[config.mk]
export PLATFORM = ihp-sg13g2
export DESIGN_NAME = mem_port_arbiter
export DESIGN_NICKNAME = d
export VERILOG_FILES = /design/src/rtl/mem_port_arbiter_pkg.sv /design/src/rtl/mem_port_arbiter_timer.sv /design/src/rtl/mem_port_arbiter.sv
export SDC_FILE = /design/constraint.sdc
export NUM_CORES = 1
export LEC_CHECK = 0
export BUFFER_PORTS_ARGS = -buffer_cell sg13g2_buf_2
export CORE_UTILIZATION = 52
export DETAILED_ROUTE_END_ITERATION = 16
export PLACE_DENSITY = 0.83
export REMOVE_ABC_BUFFERS = 1
export SETUP_SLACK_MARGIN = 0.02
export SLEW_MARGIN = 20
export SYNTH_ARGS = -nofsm -noshare
export SYNTH_HDL_FRONTEND = slang
export SYNTH_HIERARCHICAL = 1
export SYNTH_SLANG_ARGS = --single-unit
[constraint.sdc]
create_clock -name clock -period 1.6 [get_ports clock]
set_clock_uncertainty 0.15 [all_clocks]
set_input_delay 0.32 -clock clock [delete_from_list [all_inputs] [get_ports clock]]
set_output_delay 0.32 -clock clock [all_outputs]
set_load 0.01 [all_outputs]
[src/rtl/mem_port_arbiter_pkg.sv]
// Shared definitions for the unified memory port arbiter: FSM states, requester
// identities and the round-robin pick used when both requesters contend.
package mem_port_arbiter_pkg;

    typedef enum logic [1:0] {
        ST_IDLE   = 2'd0,
        ST_ACCESS = 2'd1,
        ST_DONE   = 2'd2
    } arb_state_t;

    typedef enum logic {
        OWN_IF = 1'b0,
        OWN_D  = 1'b1
    } owner_t;

    localparam int WAIT_CNT_W = 8;

    // Contention goes to whoever did not win last; a lone requester always wins.
    function automatic owner_t pick_owner(input logic if_req, input logic d_req,
                                          input owner_t last_gnt);
        if (if_req && d_req)
            return (last_gnt == OWN_IF) ? OWN_D : OWN_IF;
        else if (d_req)
            return OWN_D;
        else
            return OWN_IF;
    endfunction

endpackage

[src/rtl/mem_port_arbiter_timer.sv]
// Wait-state timer: counts mem_ready-low cycles of the current access and flags
// when the tolerated budget has been used up. Saturates instead of wrapping.
module mem_wait_timer #(
    parameter int MAX_WAIT = 15
) (
    input  logic clock,
    input  logic reset,
    input  logic i_clr,
    input  logic i_en,
    output logic o_expired
);
    import mem_port_arbiter_pkg::*;

    localparam logic [WAIT_CNT_W-1:0] LIMIT = WAIT_CNT_W'(MAX_WAIT);

    logic [WAIT_CNT_W-1:0] r_cnt;

    always_ff @(posedge clock) begin
        if (reset)
            r_cnt <= '0;
        else if (i_clr)
            r_cnt <= '0;
        else if (i_en && (r_cnt != '1))
            r_cnt <= r_cnt + 1'b1;
    end

    assign o_expired = (r_cnt == LIMIT);

endmodule

[src/rtl/mem_port_arbiter.sv]
// Round-robin arbiter sharing one memory port between instruction fetch and the
// data path; one access in flight, wait-state handshake, timeout with bus error.
module mem_port_arbiter #(
    parameter int ADDR_W   = 64,
    parameter int DATA_W   = 64,
    parameter int MAX_WAIT = 15
) (
    input  logic              clock,
    input  logic              reset,
    input  logic              if_req,
    input  logic [ADDR_W-1:0] if_addr,
    output logic [DATA_W-1:0] if_rdata,
    output logic              if_valid,
    input  logic              d_req,
    input  logic              d_write,
    input  logic [ADDR_W-1:0] d_addr,
    input  logic [DATA_W-1:0] d_wdata,
    output logic [DATA_W-1:0] d_rdata,
    output logic              d_valid,
    output logic              mem_req,
    output logic              mem_write,
    output logic [ADDR_W-1:0] mem_addr,
    output logic [DATA_W-1:0] mem_wdata,
    input  logic [DATA_W-1:0] mem_rdata,
    input  logic              mem_ready,
    output logic              bus_err
);
    import mem_port_arbiter_pkg::*;

    arb_state_t        r_state;
    owner_t            r_last;
    owner_t            r_owner;
    logic              r_mem_req;
    logic              r_mem_write;
    logic [ADDR_W-1:0] r_mem_addr;
    logic [DATA_W-1:0] r_mem_wdata;
    logic [DATA_W-1:0] r_if_rdata;
    logic [DATA_W-1:0] r_d_rdata;
    logic              r_if_valid;
    logic              r_d_valid;
    logic              r_bus_err;

    logic   w_grant;
    logic   w_wait_en;
    logic   w_expired;
    logic   w_finish;
    owner_t w_pick;

    assign w_grant   = (r_state == ST_IDLE) && (if_req || d_req);
    assign w_pick    = pick_owner(if_req, d_req, r_last);
    assign w_wait_en = (r_state == ST_ACCESS) && !mem_ready;
    assign w_finish  = mem_ready || w_expired;

    mem_wait_timer #(
        .MAX_WAIT (MAX_WAIT)
    ) u_wait_timer (
        .clock     (clock),
        .reset     (reset),
        .i_clr     (w_grant),
        .i_en      (w_wait_en),
        .o_expired (w_expired)
    );

    always_ff @(posedge clock) begin
        if (reset) begin
            r_state     <= ST_IDLE;
            r_last      <= OWN_IF;
            r_owner     <= OWN_IF;
            r_mem_req   <= 1'b0;
            r_mem_write <= 1'b0;
            r_mem_addr  <= '0;
            r_mem_wdata <= '0;
            r_if_rdata  <= '0;
            r_d_rdata   <= '0;
            r_if_valid  <= 1'b0;
            r_d_valid   <= 1'b0;
            r_bus_err   <= 1'b0;
        end else begin
            r_if_valid <= 1'b0;
            r_d_valid  <= 1'b0;
            r_bus_err  <= 1'b0;
            unique case (r_state)
                ST_IDLE: begin
                    if (w_grant) begin
                        r_owner     <= w_pick;
                        r_last      <= w_pick;
                        r_mem_req   <= 1'b1;
                        r_mem_write <= (w_pick == OWN_D) && d_write;
                        r_mem_addr  <= (w_pick == OWN_D) ? d_addr : if_addr;
                        r_mem_wdata <= (w_pick == OWN_D) ? d_wdata : '0;
                        r_state     <= ST_ACCESS;
                    end
                end
                ST_ACCESS: begin
                    // Ready wins over an expiring budget in the same cycle.
                    if (w_finish) begin
                        r_mem_req   <= 1'b0;
                        r_mem_write <= 1'b0;
                        r_bus_err   <= !mem_ready;
                        r_state     <= ST_DONE;
                        if (r_owner == OWN_IF) begin
                            r_if_valid <= 1'b1;
                            r_if_rdata <= mem_ready ? mem_rdata : '0;
                        end else begin
                            r_d_valid <= 1'b1;
                            if (!r_mem_write)
                                r_d_rdata <= mem_ready ? mem_rdata : '0;
                        end
                    end
                end
                ST_DONE: begin
                    r_state <= ST_IDLE;
                end
                default: begin
                    r_state <= ST_IDLE;
                end
            endcase
        end
    end

    assign if_rdata  = r_if_rdata;
    assign if_valid  = r_if_valid;
    assign d_rdata   = r_d_rdata;
    assign d_valid   = r_d_valid;
    assign mem_req   = r_mem_req;
    assign mem_write = r_mem_write;
    assign mem_addr  = r_mem_addr;
    assign mem_wdata = r_mem_wdata;
    assign bus_err   = r_bus_err;

endmodule

* After elaboration in Yosys (flattened, before gate mapping)
Cells that the tools add are included.
Word-level totals: flip-flop bits (word level) 272, latch bits 0, memory bits (writable) 0, bits in read-only memories 0, input bits 262, output and inout port bits 261, word-level logic and storage cells 54, memories kept 0
Operators by class: add/sub/neg operators 1, multipliers 0, divide/modulo/power cells 0, $lt $le $gt $ge 0, equality and inequality tests 5, shift operators 0, mux-type cells 15, bitwise operators 4, reduce and logical (&&, ||, !) cells 17
Operator list (count):
- 64-bit 2-to-1 mux | 3
- 8-bit by 1-bit adder with 8-bit output (second input constant) | 1
- 8-bit by 4-bit == test with 1-bit output (second input constant) | 1
- 8-bit inequality test (second input constant) | 1
- 1-bit 2-to-1 mux | 7
- 3-bit AND reduction | 2
- 1-bit logical AND | 5
- 2-bit 2-to-1 mux | 2
- 1-bit inverter | 4
- 1-bit one-hot mux with 2 select lines | 2
- 2-bit one-hot mux with 2 select lines | 1
- 2-bit AND reduction | 2
- 4-bit AND reduction | 1
- 3-bit OR reduction | 1
- 2-bit by 1-bit == test with 1-bit output (second input constant) | 1
- 2-bit logical NOT | 1
- 1-bit logical OR | 2
- 2-bit by 1-bit inequality test with 1-bit output (second input constant) | 1
- 2-bit inequality test (second input constant) | 1
- 2-bit nonzero test | 1
- 2-bit OR reduction | 1
- 1-bit logical NOT | 1

* Depth between registers and ports, before layout
Gate-level depths: netlist (run 1).
word-level depth 5, depth in mapped cells 10

* Hierarchy
Netlist (run 1), hierarchy kept.
By module, submodules not included:
- mem_port_arbiter | instances 1, cells an instance 1270, area an instance 24195.0 µm², sequential area each 12933.0 µm²
- mem_wait_timer | instances 1, cells an instance 48, area an instance 791.1 µm², sequential area each 391.9 µm²

* Worst setup path before layout (run 1)
Ideal clock, no wire load.
kind input to register, from input port mem_ready, to register u_wait_timer.r_cnt[5], library setup time 119 ps, arrival time 1147 ps, data required time 1331 ps, slack 185 ps, stages 7, cell sequence buf_2 buf_1 nor2_1 and4_1 buf_8 a21o_1 and3_1
On the way: longest elaborated chain between the ends 3
Ends and longest elaborated chain:
- start, declared | line mem_port_arbiter.sv:25 | input logic mem_ready,
- 1-bit logical NOT | line mem_port_arbiter.sv:51 | assign w_wait_en = (r_state == ST_ACCESS) && !mem_ready;
- 1-bit logical AND | line mem_port_arbiter.sv:51
- named net w_wait_en | line mem_port_arbiter.sv:44 | logic w_wait_en;
- 1-bit logical AND | line mem_port_arbiter_timer.sv:23 | else if (i_en && (r_cnt != '1))
- end signal, assigned | line mem_port_arbiter_timer.sv:24 | r_cnt <= r_cnt + 1'b1;
- end, declared | line mem_port_arbiter_timer.sv:16 | logic [WAIT_CNT_W-1:0] r_cnt;
The timed path passes the listed nets, and every way through them passes these cells. A chain may end at the register's enable or synchronous reset.

* Worst setup path in the final report (run 1)
from register u_wait_timer.r_cnt[5], to register r_d_rdata[43] (netlist: d_rdata[43])
On the way: longest elaborated chain between the ends 3
Ends and longest elaborated chain:
- 8-bit by 4-bit == test with 1-bit output | line mem_port_arbiter_timer.sv:27 | assign o_expired = (r_cnt == LIMIT);
- named net w_expired | line mem_port_arbiter.sv:45 | logic w_expired;
- 1-bit logical OR | line mem_port_arbiter.sv:52 | assign w_finish = mem_ready || w_expired;
- 4-bit AND reduction (no line)
- end signal, assigned | line mem_port_arbiter.sv:107 | r_d_rdata <= mem_ready ? mem_rdata : '0;
- end, declared | line mem_port_arbiter.sv:38 | logic [DATA_W-1:0] r_d_rdata;
The timed path passes the listed nets, and every way through them passes these cells.

==> results of run 1 <==
-- tightest hold or removal path, cell delays in order --
cell and delay [ns]:
buf_2 0.06, nand4_1 0.04, o21ai_1 0.04
-- per-stage QoR --
stage | cell area [um^2] | hold WS, ns | TNS (ns) | std cells | power, W
floorplan | 25250 | 0.1426 | -273.57 | 1445 | 0.01060
global placement | 32280 | 0.1364 | 0 | 2213 | 0.01158
detailed placement | 32290 | 0.1382 | 0 | 2214 | 0.01163
CTS | 34320 | 0.004819 | 0 | 2263 | 0.01769
global route | 34450 | 0.0006989 | -0.3224 | 2268 | 0.01814
finish | 34450 | 0.03242 | 0 | 2268 | 0.01772
-- state kept, by name, indices dropped and copies added, names as in the netlist, 2 cells and up --
register	count
mem_addr	64
r_state	2
if_rdata	64
d_rdata	64
mem_wdata	64
u_wait_timer/r_cnt	8
-- area by class of cell --
| class | instances | area (um^2) |
|---|---|---|
| multi-input combinational | 765 | 9214 |
| timing repair buffer | 774 | 7156 |
| fill | 1985 | 12710 |
| inverter | 136 | 743.9 |
| tie | 272 | 1974 |
| sequential | 272 | 13330 |
| clock buffer | 49 | 2027 |
-- per-layer routing --
layer / GRT usage [%] / wire [um] / share of wire [%]
Metal3: 22.25 / 32010 / 46
Metal5: 0.04798 / 130 / 0.19
Metal2: 32.36 / 33690 / 49
Metal4: 0.3882 / 3338 / 4.8
-- placed cells by master, fill, tap and decap left out --
master | synthesis | layout
a21o_1 | 1 | 1
a21oi_1 | 9 | 9
a21oi_2 | 1 | 1
a221oi_1 | 129 | 129
and2_1 | 70 | 70
and3_1 | 68 | 68
and4_1 | 3 | 3
buf_1 | 49 | 161
buf_16 | 6 | 40
buf_2 | 56 | 575
buf_4 | 21 | 13
buf_8 | 11 | 33
dfrbpq_1 | 272 | 268
dfrbpq_2 | 0 | 4
dlygate4sd3_1 | 0 | 1
inv_1 | 134 | 134
inv_2 | 2 | 2
mux2_1 | 128 | 128
nand2_1 | 3 | 3
nand2b_1 | 3 | 3
nand3_1 | 4 | 4
nand4_1 | 66 | 66
nor2_1 | 4 | 4
nor2_2 | 2 | 2
nor2b_1 | 129 | 129
nor3_1 | 3 | 3
nor3_2 | 1 | 1
nor4_1 | 2 | 1
nor4_2 | 0 | 1
o21ai_1 | 136 | 136
or2_1 | 2 | 2
or4_1 | 1 | 1
tiehi | 2 | 272
-- worst paths after layout --
| check | to | from | slack (ns) |
|---|---|---|---|
| setup / recovery | d_rdata[43] | u_wait_timer/r_cnt[5] | 0.06 |
| setup reg to reg | d_rdata[43] | u_wait_timer/r_cnt[5] | 0.06 |
| hold reg to reg | mem_wdata[52] | mem_wdata[52] | 0.14 |
| hold / removal | mem_wdata[29] | d_wdata[29] | 0.03 |
-- kinds of logic after synthesis --
logic type	Yosys count
simple gates	361
buf+inv	279
compound gates	276
flops	272
mux	128
other cells	2
-- power by group --
| group | switching, W | internal (W) |
|---|---|---|
| Combinational | 0.00102 | 0.000829 |
| Clock | 0.00206 | 0.00403 |
| Sequential | 0.000131 | 0.00965 |
-- timing repair --
item	4_1_cts	5_1_grt
setup endpoints to repair	36	103
hold endpoints to repair	0	1
hold buffers	0	1
setup buffers	0	4
cloned	0	0
pin swaps	0	4
resized for setup	4	19
==> results.md, run 1 <==
* Outcome: complete, no violations
* CP bufs+invs at 3
* Mean post-synth cell area at 18.96 um^2
* Clock slew at reported path FFs at 0.03 ns
* Critical Path Sink Type: flop
* Complex-gate fraction of the synthesized area at 12.87%
* Unrepaired setup endpoints after global routing: true
* WP depth at 8
* Worst slew pin tran at 0.2466 ns
* Post-synth top flop: dfrbpq_1
* Initial antenna violation count at 0
* Tot GR Track Use at 13.51%
* Core area at 47160 um^2
* Maximum vdd ir drop at 11.15 mV
* Layout cell share with drive strength beyond 1 at 29.63%
* Clk buf depth at 3
* Routed via count at 13090
* Cell variety after synth at 30
* Post-layout min period at 1.537 ns
* Seq/Total Area, Yosys at 53.33%
* I/O Buffers at 522
* Antenna cells at 0
* Via-to-Cell Ratio at 5.769
* Number of global-route vias before repair at 13330
* Simple-gate share of the synthesized area at 14.67%
* Critical-path cell with the highest stage delay: or4_1
* TritonCTS clock tree: done
* Routed Antenna Nets at 0
* Leakage at 1069 nW
* Fin crit share at 96.08%
* GR Overflow Total at 0
* Worst min-delay path class: input port to flop
* Die area at 64620 um^2
* Synth cell count leaders: 272 x dfrbpq_1, 136 x o21ai_1, 134 x inv_1
* Largest area contributor in the netlist: dfrbpq_1
* Mux cell area share after synthesis at 9.295%
* Routed wire length at 69170 um
* Xor-xnor portion of the synthesized cell area at 0%
* # DRC at 0
* Crit-path cells: nor4_2, and4_1, nor2_2, or4_1, buf_1, buf_8, buf_8, mux2_1
* Area growth syn-to-layout at 37.86%
* TritonCTS buffer count at 43
* Initial Utilization at 52.98%
* CP startpoint kind: flop
* Worst skew pair latency at 0.30 ns
* Chip Width at 254.2 um
* Final hold vios at 0
* Maximum Capacitance Violations at 0
* FP Rows at 57
* H-tree level count at 3
* Hold path depth at 3
* Post-layout util at 73.04%
* Max-fanout violation count at 0
* Top cell type's share of synthesized area at 53.33%
* I/O Pins at 523
* Top delay family on crit path: simple AND/OR/NAND/NOR gates
* Ys Warns at 4
* Die Y at 254.2 um
* Reg2Reg Depth at 8
* Placer Congestion at 0.6197
* Initial DRC Count at 1001
* Post-DP HPWL at 56670 um
* Arrival time worst endpoint at 1.57 ns
* Most frequent cell on the critical path: buf_8
* Yosys reg bits at 272
* Syn Inst Count at 1318
* FMAX at 650.5 MHz
* Dpl ws at 0.02025 ns
* WL/cell at 30.50 um
* First-pass GRT wire length at 101000 um
* Cell area power density at 514.3 nW/um^2
* Setup ws final at 0.06275 ns
* Cell with the most instances after synthesis: dfrbpq_1
* Critical path peak fanout at 6
* Slew HR at 90.17%
* Largest family of logic cells by synthesized area: simple AND/OR/NAND/NOR gates
* Drt first pass iters at 5
* CTS root buffer: buf_8
* Tapcells at 0
* Max-slew violation count at 0
* Slowest stage delay, CP at 0.24 ns
* Crit Path Class: flop to flop
* Nets at 2526
* Cell Area, Synth at 24990 um^2
* Largest net degree at the start of global routing at 9
* Worst path required time at 1.63 ns
* Setup violations, final at 0
* Dominant cells by area after synthesis: dfrbpq_1 53%, mux2_1 9.3%, a221oi_1 7.5%, o21ai_1 4.9%, nor2b_1 4.7%
* Sink Count at 272
Power figures use the tool's default switching activity.
==> run 2: changes to the inputs <==
--- a/config.mk
+++ b/config.mk
@@ -6,9 +6,11 @@
 export NUM_CORES = 1
 export LEC_CHECK = 0
 export BUFFER_PORTS_ARGS = -buffer_cell sg13g2_buf_2
-export CORE_UTILIZATION = 52
+export CELL_PAD_IN_SITES_DETAIL_PLACEMENT = 1
+export CELL_PAD_IN_SITES_GLOBAL_PLACEMENT = 1
+export CORE_UTILIZATION = 41
 export DETAILED_ROUTE_END_ITERATION = 16
-export PLACE_DENSITY = 0.83
+export PLACE_DENSITY_LB_ADDON = 0.1
 export REMOVE_ABC_BUFFERS = 1
 export SETUP_SLACK_MARGIN = 0.02
 export SLEW_MARGIN = 20
==> results.md, run 2 (synthesis gave the netlist of run 1 again) <==
* WL/cell at 31.81 um (was 30.50 um)
* Outcome: complete, no violations (unchanged)
* Commonest cells after routing, fill and taps aside: 555 x buf_2, 272 x dfrbpq_1, 272 x tiehi (was 575 x buf_2, 272 x tiehi, 268 x dfrbpq_1)
* Setup ws final at 0.09057 ns (was 0.06275 ns)
* Most common cell after layout, fill and taps aside: buf_2 (unchanged)
* Fin crit share at 94.34% (was 96.08%)
* Max-slew violation count at 0 (unchanged)
* Worst min-delay path class: input port to flop (unchanged)
* Worst skew pair latency at 0.30 ns (about the same)
* Max-fanout violation count at 0 (unchanged)
* I/O Buffers at 522 (unchanged)
* Nets at 2533 (was 2526)
* Tapcells at 0 (unchanged)
* Initial antenna violation count at 0 (unchanged)
* FMAX at 662.5 MHz (was 650.5 MHz)
* Initial Utilization at 41.94% (was 52.98%)
* Unrepaired setup endpoints after global routing: true (unchanged)
* CTS root buffer: buf_8 (unchanged)
* DR WL Metal3 at 34130 um (was 32010 um)
* FF+latch area at 13330 um^2 (about the same)
* Critical Path Sink Type: flop (unchanged)
* Drt first pass iters at 5 (unchanged)
* Dpl ws at 0.02959 ns (was 0.02025 ns)
* CP startpoint kind: flop (unchanged)
* Inst Count DP at 2215 (was 2214)
* Multi-input gate area at 9214 um^2 (unchanged)
* Routed wire length at 72370 um (was 69170 um)
* Reg-to-reg startpoint: u_wait_timer/r_cnt[7] (was u_wait_timer/r_cnt[5])
* Worst slew pin tran at 0.2431 ns (was 0.2466 ns)
* Routed via count at 12460 (was 13090)
* Leakage at 1575 nW (was 1069 nW)
* Wl on Metal2 at 36410 um (was 33690 um)
* Routed Antenna Nets at 0 (unchanged)
* Cell area power density at 514.5 nW/um^2 (was 514.3 nW/um^2)
* Maximum Capacitance Violations at 0 (unchanged)
* Critical-path cell with the highest stage delay: dfrbpq_1 (was or4_1)
* Setup crit start: u_wait_timer/r_cnt[7] (was u_wait_timer/r_cnt[5])
* Crit-path cells: nor4_2, and4_1, nor2_2, nor3_2, buf_4, buf_8, mux2_1 (was nor4_2, and4_1, nor2_2, or4_1, buf_1, buf_8, buf_8, mux2_1)
* Layout cell share with drive strength beyond 1 at 28.70% (was 29.63%)
* Slew HR at 90.31% (was 90.17%)
* Post-DP HPWL at 60570 um (was 56670 um)
* Final hold vios at 0 (unchanged)
* GR Overflow Total at 0 (unchanged)
* I/O Pins at 523 (unchanged)
* Post-layout util at 57.88% (was 73.04%)
* Fin Setup TNS at 0 ns (unchanged)
* Clock slew at reported path FFs at 0.03 ns (about the same)
* Antenna cells at 0 (unchanged)
* Core area at 59570 um^2 (was 47160 um^2)
* Post-layout min period at 1.509 ns (was 1.537 ns)
* Arrival time worst endpoint at 1.54 ns (was 1.57 ns)
* Chip Width at 281.9 um (was 254.2 um)
* TritonCTS clock tree: done (unchanged)
* First-pass GRT wire length at 104900 um (was 101000 um)
* Worst path required time at 1.63 ns (about the same)
* Fillcell total at 3966 (was 1985)
* Sink Count at 272 (unchanged)
* Overall Power at 0.01774 W (was 0.01772 W)
* DR top layer: Metal4 (was Metal5)
* Maximum vdd ir drop at 9.455 mV (was 11.15 mV)
* Clk buf depth at 3 (unchanged)
* Crit Path Class: flop to flop (unchanged)
* # DRC at 0 (unchanged)
* TritonCTS buffer count at 43 (unchanged)
* Setup violations, final at 0 (unchanged)
* Die Y at 281.9 um (was 254.2 um)
* Die area at 79450 um^2 (was 64620 um^2)
* Area growth syn-to-layout at 38.00% (was 37.86%)
* Placer Congestion at 0.6102 (was 0.6197)
* Initial DRC Count at 676 (was 1001)
* H-tree level count at 3 (unchanged)
* Number of global-route vias before repair at 13550 (was 13330)
* Tot GR Track Use at 11.50% (was 13.51%)
* Slowest stage delay, CP at 0.20 ns (was 0.24 ns)
* Via-to-Cell Ratio at 5.477 (was 5.769)
* FP Rows at 64 (was 57)
* Metal4 wire length at 1821 um (was 3338 um)
* Largest net degree at the start of global routing at 9 (unchanged)
* Post-route insts no fill at 2275 (was 2268)
* Critical path peak fanout at 7 (was 6)
* Hold_sp: d_wdata[51] (was d_wdata[29])
==> run 2: path summary, 6_finish.rpt <==
path | slack (ns) | endpoint | cells after the start
max | 0.09 | if_rdata[54] | 7
min reg2reg | 0.14 | mem_wdata[18] | 2
max reg2reg | 0.09 | if_rdata[54] | 7
min | 0.04 | mem_wdata[51] | 3
==> run 2: per-layer routing <==
| metal | vias up | global-route usage, % |
|---|---|---|
| Metal2 | 5732 | 26.91 |
| Metal1 | 6535 | - |
| Metal3 | 193 | 19.45 |
| Metal4 | 0 | 0.3445 |
| Metal5 | - | 0 |
==> run 2: through the flow <==
step / hold slack [ns] / cell area (um^2)
3_3_place_gp: 0.1371 / 32280
4_1_cts: 0.006923 / 34320
2_1_floorplan: 0.1426 / 25250
6_report: 0.03722 / 34480
5_1_grt: 0.003356 / 34480
3_5_place_dp: 0.1387 / 32290
==> run 2: what timing repair did <==
item / CTS / global route
setup endpoints to repair: 0 / 109
gates resized for setup: 0 / 14
hold buffers: 0 / 0
setup buffers: 0 / 11
==> run 2: area by class of cell <==
type / instances / area share (%)
tie cells: 272 / 5.725
multi-input cells: 765 / 26.72
clock buffers: 49 / 5.878
inverters: 136 / 2.157
flip-flops and latches: 272 / 38.64
repair buffers: 781 / 20.87
==> run 2: power by group <==
part / total, W / switching (W) / internal (W)
clock network: 0.00611 / 0.00208 / 0.00403
logic: 0.00186 / 0.00102 / 0.000833
registers: 0.00977 / 0.000122 / 0.00965
total: 0.0177 / 0.00323 / 0.0145
==> run 2: critical path: cells and delay by family, from the launching register on <==
family / cells / cell delay [ns]
flip-flops: 1 / 0.20
AND/OR/NAND/NOR: 4 / 0.61
multiplexers: 1 / 0.16
buffers and inverters: 2 / 0.27
